--- config.mk ---
export PLATFORM = ihp-sg13g2
export DESIGN_NAME = main_mem_port_ctrl
export DESIGN_NICKNAME = d
export VERILOG_FILES = /design/src/rtl/main_mem_pkg.sv /design/src/rtl/main_mem_rr_arb.sv /design/src/rtl/main_mem_port_ctrl.sv
export SDC_FILE = /design/constraint.sdc
export NUM_CORES = 1
export LEC_CHECK = 0
export BUFFER_PORTS_ARGS = -buffer_cell sg13g2_buf_4
export CORE_ASPECT_RATIO = 1.5
export CORE_MARGIN = 17
export CORE_UTILIZATION = 45
export DETAILED_ROUTE_END_ITERATION = 6
export PLACE_DENSITY = 0.83
export SKIP_LAST_GASP = 1
export SLEW_MARGIN = 10
export SYNTH_ARGS = -nofsm -noshare
export SYNTH_HDL_FRONTEND = slang
export SYNTH_SLANG_ARGS = --single-unit
--- constraint.sdc ---
create_clock -name clk_i -period 1.53 [get_ports clk_i]
set_clock_uncertainty 0.1 [all_clocks]
set_input_delay 0.153 -clock clk_i [delete_from_list [all_inputs] [get_ports clk_i]]
set_output_delay 0.153 -clock clk_i [all_outputs]
set_load 0.1 [all_outputs]
--- src/rtl/main_mem_pkg.sv ---
// rtl/main_mem_pkg.sv - shared types for the main-memory port controller
package main_mem_pkg;

  typedef enum logic [1:0] {IDLE, ISSUE, CAPTURE} state_t;
  typedef logic ch_idx_t;
  typedef enum logic {OP_RD, OP_WR} op_t;

  localparam ch_idx_t CH1 = 1'b0;
  localparam ch_idx_t CH2 = 1'b1;

  function automatic ch_idx_t other_ch(input ch_idx_t c);
    return ~c;
  endfunction

endpackage

--- src/rtl/main_mem_rr_arb.sv ---
// rtl/main_mem_rr_arb.sv - two-way round-robin arbiter, pointer moves past each granted channel
module main_mem_rr_arb
  import main_mem_pkg::*;
(
  input  logic       clk_i,
  input  logic       reset_i,
  input  logic [1:0] i_req,
  input  logic       i_advance,
  output logic       o_grant_idx,
  output logic       o_grant_valid
);

  ch_idx_t r_ptr;

  always_comb begin
    o_grant_valid = |i_req;
    o_grant_idx   = i_req[r_ptr] ? r_ptr : other_ch(r_ptr);
  end

  always_ff @(posedge clk_i) begin
    if (reset_i) begin
      r_ptr <= CH1;
    end else if (i_advance && o_grant_valid) begin
      r_ptr <= other_ch(o_grant_idx);
    end
  end

endmodule

--- src/rtl/main_mem_port_ctrl.sv ---
// rtl/main_mem_port_ctrl.sv - serialises two read/write request channels onto one
// single-port SRAM with round-robin grants and level-held acks
module main_mem_port_ctrl
  import main_mem_pkg::*;
#(
  parameter int data_width = 32,
  parameter int addr_size  = 16
) (
  input  logic                  clk_i,
  input  logic                  reset_i,
  input  logic [addr_size-1:0]  addr1_i,
  input  logic [addr_size-1:0]  addr2_i,
  input  logic                  read_en1_i,
  input  logic                  read_en2_i,
  input  logic                  write_en1_i,
  input  logic                  write_en2_i,
  input  logic [data_width-1:0] w_data1_i,
  input  logic [data_width-1:0] w_data2_i,
  output logic [data_width-1:0] r_data1_o,
  output logic [data_width-1:0] r_data2_o,
  output logic                  read_ack1_o,
  output logic                  read_ack2_o,
  output logic                  write_ack1_o,
  output logic                  write_ack2_o,
  output logic                  mem_en_o,
  output logic                  mem_we_o,
  output logic [addr_size-1:0]  mem_addr_o,
  output logic [data_width-1:0] mem_wdata_o,
  input  logic [data_width-1:0] mem_rdata_i,
  output logic                  proto_err_o
);

  logic                  w_en1;
  logic                  w_en2;
  logic [1:0]            w_req;
  logic                  w_advance;
  logic                  w_grant_idx;
  logic                  w_grant_valid;
  logic                  w_grant_wr;
  logic [addr_size-1:0]  w_grant_addr;
  logic [data_width-1:0] w_grant_wdata;
  logic                  w_op_done;
  logic                  w_cmpl1;
  logic                  w_cmpl2;

  state_t                r_state;
  ch_idx_t               r_ch;
  op_t                   r_op;
  logic                  r_done1;
  logic                  r_done2;
  logic [data_width-1:0] r_rdata1;
  logic [data_width-1:0] r_rdata2;
  logic                  r_proto_err;
  logic                  r_mem_en;
  logic                  r_mem_we;
  logic [addr_size-1:0]  r_mem_addr;
  logic [data_width-1:0] r_mem_wdata;

  assign w_en1 = read_en1_i | write_en1_i;
  assign w_en2 = read_en2_i | write_en2_i;
  // A finished channel stays out of arbitration until its requester drops en
  assign w_req     = {w_en2 & ~r_done2, w_en1 & ~r_done1};
  assign w_advance = (r_state == IDLE);

  assign w_grant_wr    = (w_grant_idx == CH2) ? write_en2_i : write_en1_i;
  assign w_grant_addr  = (w_grant_idx == CH2) ? addr2_i     : addr1_i;
  assign w_grant_wdata = (w_grant_idx == CH2) ? w_data2_i   : w_data1_i;

  assign w_op_done = ((r_state == ISSUE) && (r_op == OP_WR)) || (r_state == CAPTURE);
  assign w_cmpl1   = w_op_done && (r_ch == CH1);
  assign w_cmpl2   = w_op_done && (r_ch == CH2);

  main_mem_rr_arb u_arb (
    .clk_i         (clk_i),
    .reset_i       (reset_i),
    .i_req         (w_req),
    .i_advance     (w_advance),
    .o_grant_idx   (w_grant_idx),
    .o_grant_valid (w_grant_valid)
  );

  // The mem_* registers double as the latched address/data of the granted request
  always_ff @(posedge clk_i) begin
    if (reset_i) begin
      r_state     <= IDLE;
      r_ch        <= CH1;
      r_op        <= OP_RD;
      r_rdata1    <= '0;
      r_rdata2    <= '0;
      r_proto_err <= 1'b0;
      r_mem_en    <= 1'b0;
      r_mem_we    <= 1'b0;
      r_mem_addr  <= '0;
      r_mem_wdata <= '0;
    end else begin
      r_mem_en    <= 1'b0;
      r_mem_we    <= 1'b0;
      r_mem_addr  <= '0;
      r_mem_wdata <= '0;
      if ((read_en1_i && write_en1_i) || (read_en2_i && write_en2_i)) begin
        r_proto_err <= 1'b1;
      end
      case (r_state)
        IDLE: begin
          if (w_grant_valid) begin
            r_ch        <= w_grant_idx;
            r_op        <= w_grant_wr ? OP_WR : OP_RD;
            r_mem_en    <= 1'b1;
            r_mem_we    <= w_grant_wr;
            r_mem_addr  <= w_grant_addr;
            r_mem_wdata <= w_grant_wr ? w_grant_wdata : '0;
            r_state     <= ISSUE;
          end
        end
        ISSUE: begin
          r_state <= (r_op == OP_WR) ? IDLE : CAPTURE;
        end
        CAPTURE: begin
          if (r_ch == CH2) begin
            r_rdata2 <= mem_rdata_i;
          end else begin
            r_rdata1 <= mem_rdata_i;
          end
          r_state <= IDLE;
        end
        default: r_state <= IDLE;
      endcase
    end
  end

  always_ff @(posedge clk_i) begin
    if (reset_i) begin
      r_done1 <= 1'b0;
      r_done2 <= 1'b0;
    end else begin
      r_done1 <= w_en1 & (r_done1 | w_cmpl1);
      r_done2 <= w_en2 & (r_done2 | w_cmpl2);
    end
  end

  assign read_ack1_o  = r_done1 & read_en1_i;
  assign read_ack2_o  = r_done2 & read_en2_i;
  assign write_ack1_o = r_done1 & write_en1_i;
  assign write_ack2_o = r_done2 & write_en2_i;
  assign r_data1_o    = r_rdata1;
  assign r_data2_o    = r_rdata2;
  assign mem_en_o     = r_mem_en;
  assign mem_we_o     = r_mem_we;
  assign mem_addr_o   = r_mem_addr;
  assign mem_wdata_o  = r_mem_wdata;
  assign proto_err_o  = r_proto_err;

endmodule

==> results of run 1 <==
## routing by layer
metal | share of wire | routed length [µm] | track usage
Metal2 | 0.51 | 19100 | 0.374
Metal4 | 0.090 | 3360 | 0.0252
Metal5 | 0.00043 | 16 | 0
Metal3 | 0.40 | 15000 | 0.196
## worst paths after layout
kind,slack [ps],from,endpoint
worst min register to register,200,r_data1_o[25],r_data1_o[25]
worst max-delay path,50,r_done1,mem_addr_o[0]
worst max register to register,50,r_done1,mem_addr_o[0]
worst min-delay path,60,read_en2_i,r_done2
## final cells by class
type,instances,area [µm²],area share
timing repair buffer,469,6550,0.355
clock buffer,49,1500,0.0815
inverter,8,50.8,0.00275
tie,122,885,0.0480
sequential,122,5980,0.324
multi-input combinational,380,3430,0.186
clock inverter,6,32.7,0.00177
## report_power, final
part | switching, mW | internal (mW) | total (mW)
clock network | 1.29 | 3.10 | 4.40
registers | 0.0776 | 4.59 | 4.67
logic | 1.27 | 0.735 | 2.00
## cell usage in the layout, fill, tap and decap left out, drive strengths merged, types with 2 or more instances in the layout
cell type | synthesis | routed
a221oi | 3 | 3
and2 | 7 | 7
nor2 | 6 | 6
dfrbpq | 122 | 122
nand2b | 4 | 4
tiehi | 1 | 122
buf | 54 | 384
inv | 8 | 14
a22oi | 2 | 2
nor4 | 2 | 2
a21oi | 115 | 115
or4 | 2 | 2
nand3 | 48 | 48
or2 | 3 | 3
dlygate4sd3 | 0 | 134
nor3 | 3 | 3
o21ai | 50 | 50
nand2 | 131 | 131
## through the flow
| step | cell area [µm²] | util |
|---|---|---|
| floorplan | 11300 | - |
| global placement | 14600 | 0.653 |
| detailed placement | 14600 | 0.653 |
| CTS | 18400 | 0.820 |
| global route | 18400 | 0.824 |
| finish | 18400 | 0.824 |
## state kept, by name, summed over array words and instances, names as in the netlist
name         cells
r_data2_o       32
r_done1          1
r_state          2
r_data1_o       32
mem_we_o         1
r_op             1
mem_wdata_o     32
r_ch             1
u_arb.r_ptr      1
mem_addr_o      16
mem_en_o         1
proto_err_o      1
r_done2          1
## timing repair
action | in CTS | in global routing
setup endpoints to repair | 0 | 5
setup buffers | 0 | 10
hold buffers | 134 | 0
resized for setup | 0 | 12
endpoints found under the hold margin | 117 | 0
## critical path: cells and delay by family (launching register included)
kind | cells | cell delay [ps]
compound gates | 2 | 180
simple gates | 2 | 230
flops | 1 | 230
buf+inv | 3 | 620
## kinds of logic (layout without fill, tap and decap cells)
family / Yosys count / in the layout / share of synthesized area
flops: 122 / 122 / 0.575
compound gates: 170 / 170 / 0.166
mux: 1 / 1 / 0.00175
other cells: 1 / 122 / 0.000699
buf+inv: 62 / 532 / 0.0938
simple gates: 209 / 209 / 0.163
==> out/results.tsv, run 1 <==
stage	metric	value	unit
run_status	result of the run	finished with violations	
run_status	violations in the final reports	fanout limit	
die	tap cells	0	
global_route	pin count of the biggest net entering global routing	17	
power	power density over cell area	600	nW/µm²
sta	final clock period utilization by the worst path	0.969	
clocking	number of levels in the clock H-tree	5	
sta	total setup violations reported at the end of the flow	0	
sta	number of max-fanout violations in the final report	1	
critical_path	largest incremental delay on the critical path	400	ps
sta	slew at the pin with the worst max-slew slack	223	ps
routing	drt initial violations	570	
die	Chip Height	220	µm
worst_hold_path	path class of the lowest-slack min-delay path	primary input to register	
layout	Diodes inserted	0	
clocking	clock latency at the later pin of the worst-skew pair	360	ps
flow_run	reported max-cap violation count	0	
critical_path	Reg2Reg Depth	7	
global_route	global routing usage summed across all routing layers	0.144	
sta	number of hold violations in the final report	0	
critical_path	signal arrival time at the worst endpoint	1620	ps
synthesis	post-synth top area share	0.575	
layout	final layout net count	1286	
die	starting density of the core	0.464	
routing	Post-route DRC	0	
global_route	antenna violations before repair	0	
layout	Fill cells	685	
routing	detailed-route wire length	37500	µm
synthesis	leading cell type by number of instances after synthesis	sg13g2_nand2_1	
global_route	via count of the first global-routing pass	6792	
synthesis	register area share after synthesis	0.575	
clocking	cts bufs inserted	49	
routing	DR vias/cell	5.83	
global_route	grt ovf	0	
sta	worst slew slack as a fraction of its limit	0.911	
die	Row Count	48	
critical_path	class of the most critical setup path	register to register	
placement	detailed-placement wirelength estimate	21600	µm
sta	Slew Limit Fails	0	
worst_hold_path	number of cells traversed by the worst hold path	3	
placement	count of buffers from port buffering	252	
die	number of top-level design ports	253	
synthesis	number of standard cells after synthesis	565	
clocking	number of sinks driven by the clock tree	122	
synthesis	post-synthesis area per instance	18.4	µm²
power	VDD IR max	12.6	mV
die	area of the placeable core	22400	µm²
synthesis	Commonest cells post-synth	sg13g2_nand2_1, sg13g2_dfrbpq_1, sg13g2_a21oi_1	
placement	GPL Wtd Cong	0.650	
die	chip width	158	µm
critical_path	WP data required	1670	ps
global_route	global-route wire length before repair	54600	µm
layout	layout-stage area growth over the synthesis result	77.5	%
critical_path	slowest stage cell on the critical path	sg13g2_dlygate4sd3_1	
synthesis	largest area contributor in the netlist	sg13g2_dfrbpq_1	
placement	Post-Place Setup Slack	216	ps
sta	Post-Route Hold Slack	60.0	ps
critical_path	critical path cell sequence	nor2_2, and2_2, buf_4, buf_2, o21ai_1, a21oi_1, dlygate4sd3_1	
sta	Total Negative Setup Slacks	0	ps
synthesis	flops & latches, synth	122	
sta	fmax	674	MHz
synthesis	YS warnings	1	
clocking	CTS clk-pin slew, worst paths	30	ps
routing	post-DR wirelength/cell	32.4	µm
routing	DRT antenna net count	0	
die	area of the die	34800	µm²
clocking	worst-case clock buffer depth	3	
critical_path	largest fanout on the critical path	7	
critical_path	category of the worst setup path launch point	register	
power	Leakage Power	475	nW
clocking	Clock Root Buffer	sg13g2_buf_8	
sta	crit path setup slack, layout	46.7	ps
layout	fraction of layout cells with a size suffix above 1	0.321	
synthesis	cell area after technology mapping	10400	µm²
synthesis	Post-synth top flop	sg13g2_dfrbpq_1	
routing	drt pass-1 iters	4	
clocking	clock tree from TritonCTS	built	
synthesis	number of unique standard cell types used by synthesis	30	
placement	Placed Cells	957	
critical_path	Worst Setup End Kind	register	
power	Final Total Pwr	11.1	mW
synthesis	largest cells by area after synthesis	sg13g2_dfrbpq_1, sg13g2_nand2_1, sg13g2_a21oi_1	
routing	via count	6740	
sta	minimum period implied by the final worst setup slack	1480	ps
layout	non-filler instance count after layout	1156	
Note: power is estimated with default switching activity, not from simulation.
==> run 2: changes to the inputs <==
--- a/config.mk
+++ b/config.mk
@@ -8,9 +8,9 @@
 export BUFFER_PORTS_ARGS = -buffer_cell sg13g2_buf_4
 export CORE_ASPECT_RATIO = 1.5
 export CORE_MARGIN = 17
-export CORE_UTILIZATION = 45
+export CORE_UTILIZATION = 50
 export DETAILED_ROUTE_END_ITERATION = 6
-export PLACE_DENSITY = 0.83
+export PLACE_DENSITY = 0.9
 export SKIP_LAST_GASP = 1
 export SLEW_MARGIN = 10
 export SYNTH_ARGS = -nofsm -noshare
==> run 2 against run 1 <==
  * The run ends with fanout limit, setup timing unresolved
  * Clock power grew 2%
  * Power grew 0.99%
  * Global-route usage grew 3.0 points
  * Hold slack gained 97 ps
  * Maximum frequency shrank 4.7%
  * First-iteration DRC count grew 27%
  * Sequential cell count is the same
  * Count of clock-buffer cells in the layout is the same
  * Non-clock buffer count shrank 3
  * Die area shrank 8.2%
==> out/results.tsv, run 2 (synthesis results as in run 1) <==
stage	metric	value	unit
die	area of the die	31900	µm²
layout	Fill cells	464	
sta	Slew Limit Fails	0	
routing	amount of wire on Metal3 after detailed routing	15700	µm
critical_path	most frequent CP cell	sg13g2_buf_4	
routing	drt pass-1 iters	4	
placement	count of buffers from port buffering	252	
clocking	CTS clk-pin slew, worst paths	30	ps
global_route	grt ovf	0	
sta	final clock period utilization by the worst path	1.02	
critical_path	slowest stage cell on the critical path	sg13g2_dlygate4sd3_1	
critical_path	WP data required	1660	ps
critical_path	class of the most critical setup path	primary input to register	
clocking	Clock Root Buffer	sg13g2_buf_8	
routing	Routed Metal4 length	5720	µm
critical_path	Reg2Reg Depth	7	
power	power density over cell area	607	nW/µm²
clocking	clock tree from TritonCTS	built	
power	Leakage Power	366	nW
layout	area occupied by registers	5980	µm²
power	Final Total Pwr	11.2	mW
global_route	global routing usage summed across all routing layers	0.174	
die	tap cells	0	
die	number of top-level design ports	253	
die	area of the placeable core	20400	µm²
clocking	cts bufs inserted	49	
die	Chip Height	211	µm
routing	drt initial violations	726	
sta	crit path setup slack, layout	-25.8	ps
critical_path	Worst Setup End Kind	register	
layout	most frequent standard cell in the layout excluding fill and tap cells	sg13g2_buf_4	
sta	number of hold violations in the final report	0	
routing	post-route Metal2 wirelength	20500	µm
layout	Diodes inserted	0	
routing	DRT antenna net count	0	
critical_path	launch instance of the worst register-to-register path	u_arb.r_ptr	
routing	detailed-route wire length	41900	µm
die	starting density of the core	0.510	
worst_hold_path	path class of the lowest-slack min-delay path	primary input to register	
sta	slew at the pin with the worst max-slew slack	280	ps
routing	post-DR wirelength/cell	36.3	µm
global_route	global-route wire length before repair	59500	µm
sta	number of max-fanout violations in the final report	1	
critical_path	signal arrival time at the worst endpoint	1690	ps
sta	minimum period implied by the final worst setup slack	1560	ps
global_route	pin count of the biggest net entering global routing	17	
sta	total setup violations reported at the end of the flow	7	
global_route	via count of the first global-routing pass	6926	
layout	area taken by multi-input logic gates	3440	µm²
routing	DR vias/cell	6.22	
critical_path	category of the worst setup path launch point	primary input	
sta	fmax	643	MHz
clocking	worst-case clock buffer depth	3	
layout	non-filler instance count after layout	1153	
clocking	clock latency at the later pin of the worst-skew pair	360	ps
flow_run	reported max-cap violation count	0	
clocking	number of sinks driven by the clock tree	122	
run_status	result of the run	finished with violations	
placement	GPL Wtd Cong	0.620	
run_status	violations in the final reports	fanout limit, setup timing	
routing	Post-route DRC	0	
die	Row Count	46	
placement	Placed Cells	955	
critical_path	largest incremental delay on the critical path	400	ps
critical_path	Worst Setup EP	mem_wdata_o[28]	
critical_path	internal reg-to-reg setup slack	50	ps
die	chip width	152	µm
critical_path	largest fanout on the critical path	8	
critical_path	worst setup path startpoint	read_en2_i	
layout	final layout net count	1283	
critical_path	Reg2Reg Capture Point	mem_wdata_o[15]	
layout	highest-count cells in the layout ignoring fill and taps	sg13g2_buf_4, sg13g2_dlygate4sd3_1, sg13g2_nand2_1	
routing	via count	7172	
layout	fraction of layout cells with a size suffix above 1	0.309	
power	VDD IR max	9.62	mV
layout	layout-stage area growth over the synthesis result	77.2	%
placement	detailed-placement wirelength estimate	21400	µm
clocking	number of levels in the clock H-tree	5	
critical_path	critical path cell sequence	dlygate4sd3_1, buf_4, nor2_1, o21ai_1, buf_4, buf_2, nand3_1, a21oi_2	
sta	worst slew slack as a fraction of its limit	0.888	
global_route	antenna violations before repair	0	
-- run 2: how the worst min path moves through the flow --
stage	from	end	slack [ps]	cells past startpoint
floorplan	r_op	r_state[1]	150	1
global placement	r_op	r_state[1]	180	1
detailed placement	r_op	r_state[1]	180	1
CTS	write_en1_i	mem_wdata_o[24]	100	5
global route	write_en1_i	mem_wdata_o[24]	150	5
finish	write_en1_i	mem_wdata_o[24]	160	5
-- run 2: power breakdown --
part           total [mW]  internal [mW]  switching [mW]
Combinational        2.04          0.726            1.31
Clock                4.47           3.11            1.36
Sequential           4.67           4.59          0.0829
Total                11.2           8.42            2.76
-- run 2: repair_timing --
| item | 4_1_cts | 5_1_grt |
|---|---|---|
| endpoints found under the hold margin | 115 | 0 |
| endpoints found under the setup margin | 0 | 33 |
| hold buffers | 135 | 0 |
| setup buffers | 0 | 8 |
| gates resized for setup | 0 | 9 |
-- run 2: per-layer routing --
metal,track usage,share of wire,vias up
Metal1,-,-,3073
Metal4,0.0351,0.14,2
Metal2,0.481,0.49,3434
Metal3,0.217,0.37,663
Metal5,0,0.00067,-
-- run 2: worst max-delay path: cells and delay by family --
| family | cells | cell delay [ps] |
|---|---|---|
| simple gates | 2 | 340 |
| buf+inv | 4 | 870 |
| compound gates | 2 | 330 |
-- run 2: final cells by class --
cell class | instances | area share
repair buffers | 466 | 0.354
flip-flops and latches | 122 | 0.325
multi-input cells | 380 | 0.187
clock buffers | 49 | 0.0817
tie cells | 122 | 0.0481
inverters | 8 | 0.00276
clock inverters | 6 | 0.00177
-- run 2: stage by stage --
stage                     setup slack (ps)  hold slack, ps   util  setup TNS [ps]  cell area [µm²]
after global routing                 -51.8             155  0.904           -52.3            18400
final                                -25.8             157  0.904           -60.7            18400
after CTS                             89.6             104  0.900               0            18300
after global placement                 238             179  0.716               0            14600
after detailed placement               198             181  0.716               0            14600
after floorplan                        473             154      -               0            11300
==> run 3: changes to the inputs <==
--- a/config.mk
+++ b/config.mk
@@ -5,14 +5,15 @@
 export SDC_FILE = /design/constraint.sdc
 export NUM_CORES = 1
 export LEC_CHECK = 0
+export ABC_AREA = 1
 export BUFFER_PORTS_ARGS = -buffer_cell sg13g2_buf_4
 export CORE_ASPECT_RATIO = 1.5
 export CORE_MARGIN = 17
-export CORE_UTILIZATION = 50
+export CORE_UTILIZATION = 49
 export DETAILED_ROUTE_END_ITERATION = 6
 export PLACE_DENSITY = 0.9
 export SKIP_LAST_GASP = 1
-export SLEW_MARGIN = 10
+export SLEW_MARGIN = 15
 export SYNTH_ARGS = -nofsm -noshare
 export SYNTH_HDL_FRONTEND = slang
 export SYNTH_SLANG_ARGS = --single-unit
==> run 3 against run 2 <==
  * The flow finishes with violations (hold timing, fanout limit, setup timing)
  * Combinational power is 22% higher
  * Hold slack lost 170 ps
  * Largest cell class unchanged
  * Count of clock-buffer cells in the layout did not move
  * Via count shrank 3.2%
  * Clock power hardly changed
  * Area after synthesis fell by 4.6%
  * Maximum frequency shrank 5.8%
  * Sequential power grew 2%
  * Final cell count up 3.4%
==> out/results.tsv, run 3 <==
stage	metric	value	unit
run_status	result of the run	finished with violations	
run_status	violations in the final reports	hold timing, fanout limit, setup timing	
layout	Fill cells	374	
critical_path	launch instance of the worst register-to-register path	r_done1	
layout	non-filler instance count after layout	1192	
layout	fraction of layout cells with a size suffix above 1	0.299	
critical_path	largest incremental delay on the critical path	440	ps
die	area of the die	31300	µm²
clocking	cts bufs inserted	49	
die	chip width	150	µm
global_route	antenna violations before repair	0	
synthesis	register area share after synthesis	0.603	
sta	worst slew slack as a fraction of its limit	0.883	
synthesis	post-synth top area share	0.603	
sta	Post-Route Hold Slack	-9.62	ps
synthesis	largest cells by area after synthesis	sg13g2_dfrbpq_1, sg13g2_a21oi_1, sg13g2_o21ai_1	
sta	Total Negative Setup Slacks	-658	ps
die	tap cells	0	
sta	setup repair after global routing missed its margin	true	
die	number of top-level design ports	253	
critical_path	category of the worst setup path launch point	primary input	
routing	detailed-route wire length	40700	µm
synthesis	number of standard cells after synthesis	591	
placement	detailed-placement wirelength estimate	20300	µm
routing	post-DR wirelength/cell	34.2	µm
critical_path	Reg2Reg Depth	8	
critical_path	largest fanout on the critical path	7	
layout	highest-count cells in the layout ignoring fill and taps	sg13g2_buf_4, sg13g2_dlygate4sd3_1, sg13g2_tiehi	
critical_path	class of the most critical setup path	primary input to register	
synthesis	Commonest cells post-synth	sg13g2_dfrbpq_1, sg13g2_inv_1, sg13g2_nand2_1	
power	Leakage Power	336	nW
worst_hold_path	critical hold path startpoint	w_data1_i[2]	
routing	DRT antenna net count	0	
sta	crit path setup slack, layout	-121	ps
clocking	worst-case clock buffer depth	3	
synthesis	flops & latches, synth	122	
placement	GPL Wtd Cong	0.612	
sta	total setup violations reported at the end of the flow	18	
synthesis	largest area contributor in the netlist	sg13g2_dfrbpq_1	
routing	drt initial violations	699	
worst_hold_path	path class of the lowest-slack min-delay path	primary input to register	
clocking	number of sinks driven by the clock tree	122	
sta	minimum period implied by the final worst setup slack	1650	ps
sta	slew at the pin with the worst max-slew slack	293	ps
routing	drt pass-1 iters	5	
layout	most frequent standard cell in the layout excluding fill and tap cells	sg13g2_buf_4	
layout	final layout net count	1322	
global_route	grt ovf	0	
clocking	clock latency at the later pin of the worst-skew pair	370	ps
power	VDD IR max	14.3	mV
die	starting density of the core	0.504	
critical_path	internal reg-to-reg setup slack	-50	ps
synthesis	post-synthesis area per instance	16.8	µm²
sta	fmax	606	MHz
synthesis	Post-synth top flop	sg13g2_dfrbpq_1	
global_route	global-route wire length before repair	54900	µm
layout	Diodes inserted	0	
critical_path	WP data required	1660	ps
critical_path	Reg2Reg Capture Point	mem_wdata_o[1]	
worst_hold_path	number of cells traversed by the worst hold path	4	
die	area of the placeable core	19700	µm²
global_route	pin count of the biggest net entering global routing	17	
critical_path	signal arrival time at the worst endpoint	1780	ps
synthesis	number of unique standard cell types used by synthesis	19	
layout	post-route core utilization	0.936	
sta	Slew Limit Fails	0	
global_route	global routing usage summed across all routing layers	0.163	
routing	DR vias/cell	5.83	
die	Chip Height	208	µm
placement	Placed Cells	988	
clocking	CTS clk-pin slew, worst paths	30	ps
sta	number of hold violations in the final report	1	
critical_path	slowest stage cell on the critical path	sg13g2_dlygate4sd3_1	
clocking	Clock Root Buffer	sg13g2_buf_8	
clocking	clock tree from TritonCTS	built	
power	power density over cell area	633	nW/µm²
clocking	number of levels in the clock H-tree	5	
routing	Post-route DRC	0	
die	Row Count	45	
worst_hold_path	worst hold path endpoint	mem_wdata_o[2]	
routing	via count	6946	
critical_path	critical path cell sequence	dlygate4sd3_1, nor2_2, nor2_2, nand2_2, buf_1, nand3_1, nand2_1, dlygate4sd3_1, nor2b_1	
synthesis	leading cell type by number of instances after synthesis	sg13g2_dfrbpq_1	
sta	final clock period utilization by the worst path	1.08	
sta	number of max-fanout violations in the final report	1	
global_route	via count of the first global-routing pass	6846	
synthesis	YS warnings	1	
synthesis	cell area after technology mapping	9910	µm²
critical_path	Worst Setup End Kind	register	
placement	count of buffers from port buffering	252	
layout	layout-stage area growth over the synthesis result	85.9	%
flow_run	reported max-cap violation count	0	
## run 3: cell count changes in the layout (fill, tap and decap cells not counted), moves of 16 or more
cell,previous run,this run
sg13g2_inv_1,12,84
sg13g2_a21oi_2,31,0
sg13g2_nor2b_2,1,25
sg13g2_nand2_1,128,74
sg13g2_nor2_1,5,38
sg13g2_o21ai_1,50,66
## run 3: layer usage
metal | GRT usage | vias to the layer above | wire, µm
Metal5 | 0 | - | 26
Metal3 | 0.220 | 513 | 15500
Metal2 | 0.433 | 3367 | 20900
Metal4 | 0.0242 | 8 | 4350
Metal1 | - | 3058 | -
## run 3: layout make-up
| type | instances | area (µm²) | area share |
|---|---|---|---|
| Timing Repair Buffer | 466 | 6530 | 0.354 |
| Sequential cell | 122 | 5980 | 0.325 |
| Multi-Input combinational cell | 346 | 3050 | 0.166 |
| Clock buffer | 49 | 1500 | 0.0816 |
| Tie cell | 122 | 885 | 0.0481 |
| Inverter | 81 | 446 | 0.0242 |
| Clock inverter | 6 | 32.7 | 0.00177 |
## run 3: cell families after synthesis
kind of cell / synth area share
simple gates: 0.182
compound gates: 0.124
flops: 0.603
buf+inv: 0.0903
other cells: 0.000732
## run 3: report_power, final
part	total [mW]	switching (mW)	internal, mW
Clock	4.44	1.33	3.11
Sequential	4.75	0.0965	4.65
Combinational	2.48	1.55	0.923
## run 3: how the worst max path moves through the flow
stage / start / to / slack [ps] / cells past startpoint
floorplan: r_done1 / mem_wdata_o[3] / 490 / 10
global placement: read_en2_i / mem_addr_o[0] / 240 / 10
detailed placement: r_ch / r_data1_o[10] / 170 / 7
CTS: write_en2_i / mem_wdata_o[26] / 30 / 11
global route: r_done1 / mem_wdata_o[1] / -120 / 8
finish: write_en2_i / mem_wdata_o[1] / -120 / 9
## run 3: metrics by stage
stage               hold slack (ps)  instance area, µm²  power, mW  setup slack, ps
floorplan                       149               10800       6.12              493
global placement                167               14500       6.70              245
detailed placement              173               14600       6.74              169
CTS                            65.0               18300       11.3             26.8
global route                  -62.3               18400       11.9             -116
finish                        -9.62               18400       11.7             -121
## run 3: critical path: cells and delay by family
family | cells | cell delay (ps)
and+or+nand+nor | 6 | 610
buffers and inverters | 3 | 1000
## run 3: what timing repair did
item | 4_1_cts | 5_1_grt
resized for setup | 0 | 11
hold buffers | 135 | 2
endpoints found under the hold margin | 117 | 2
setup endpoints to repair | 0 | 28
setup buffers | 0 | 18
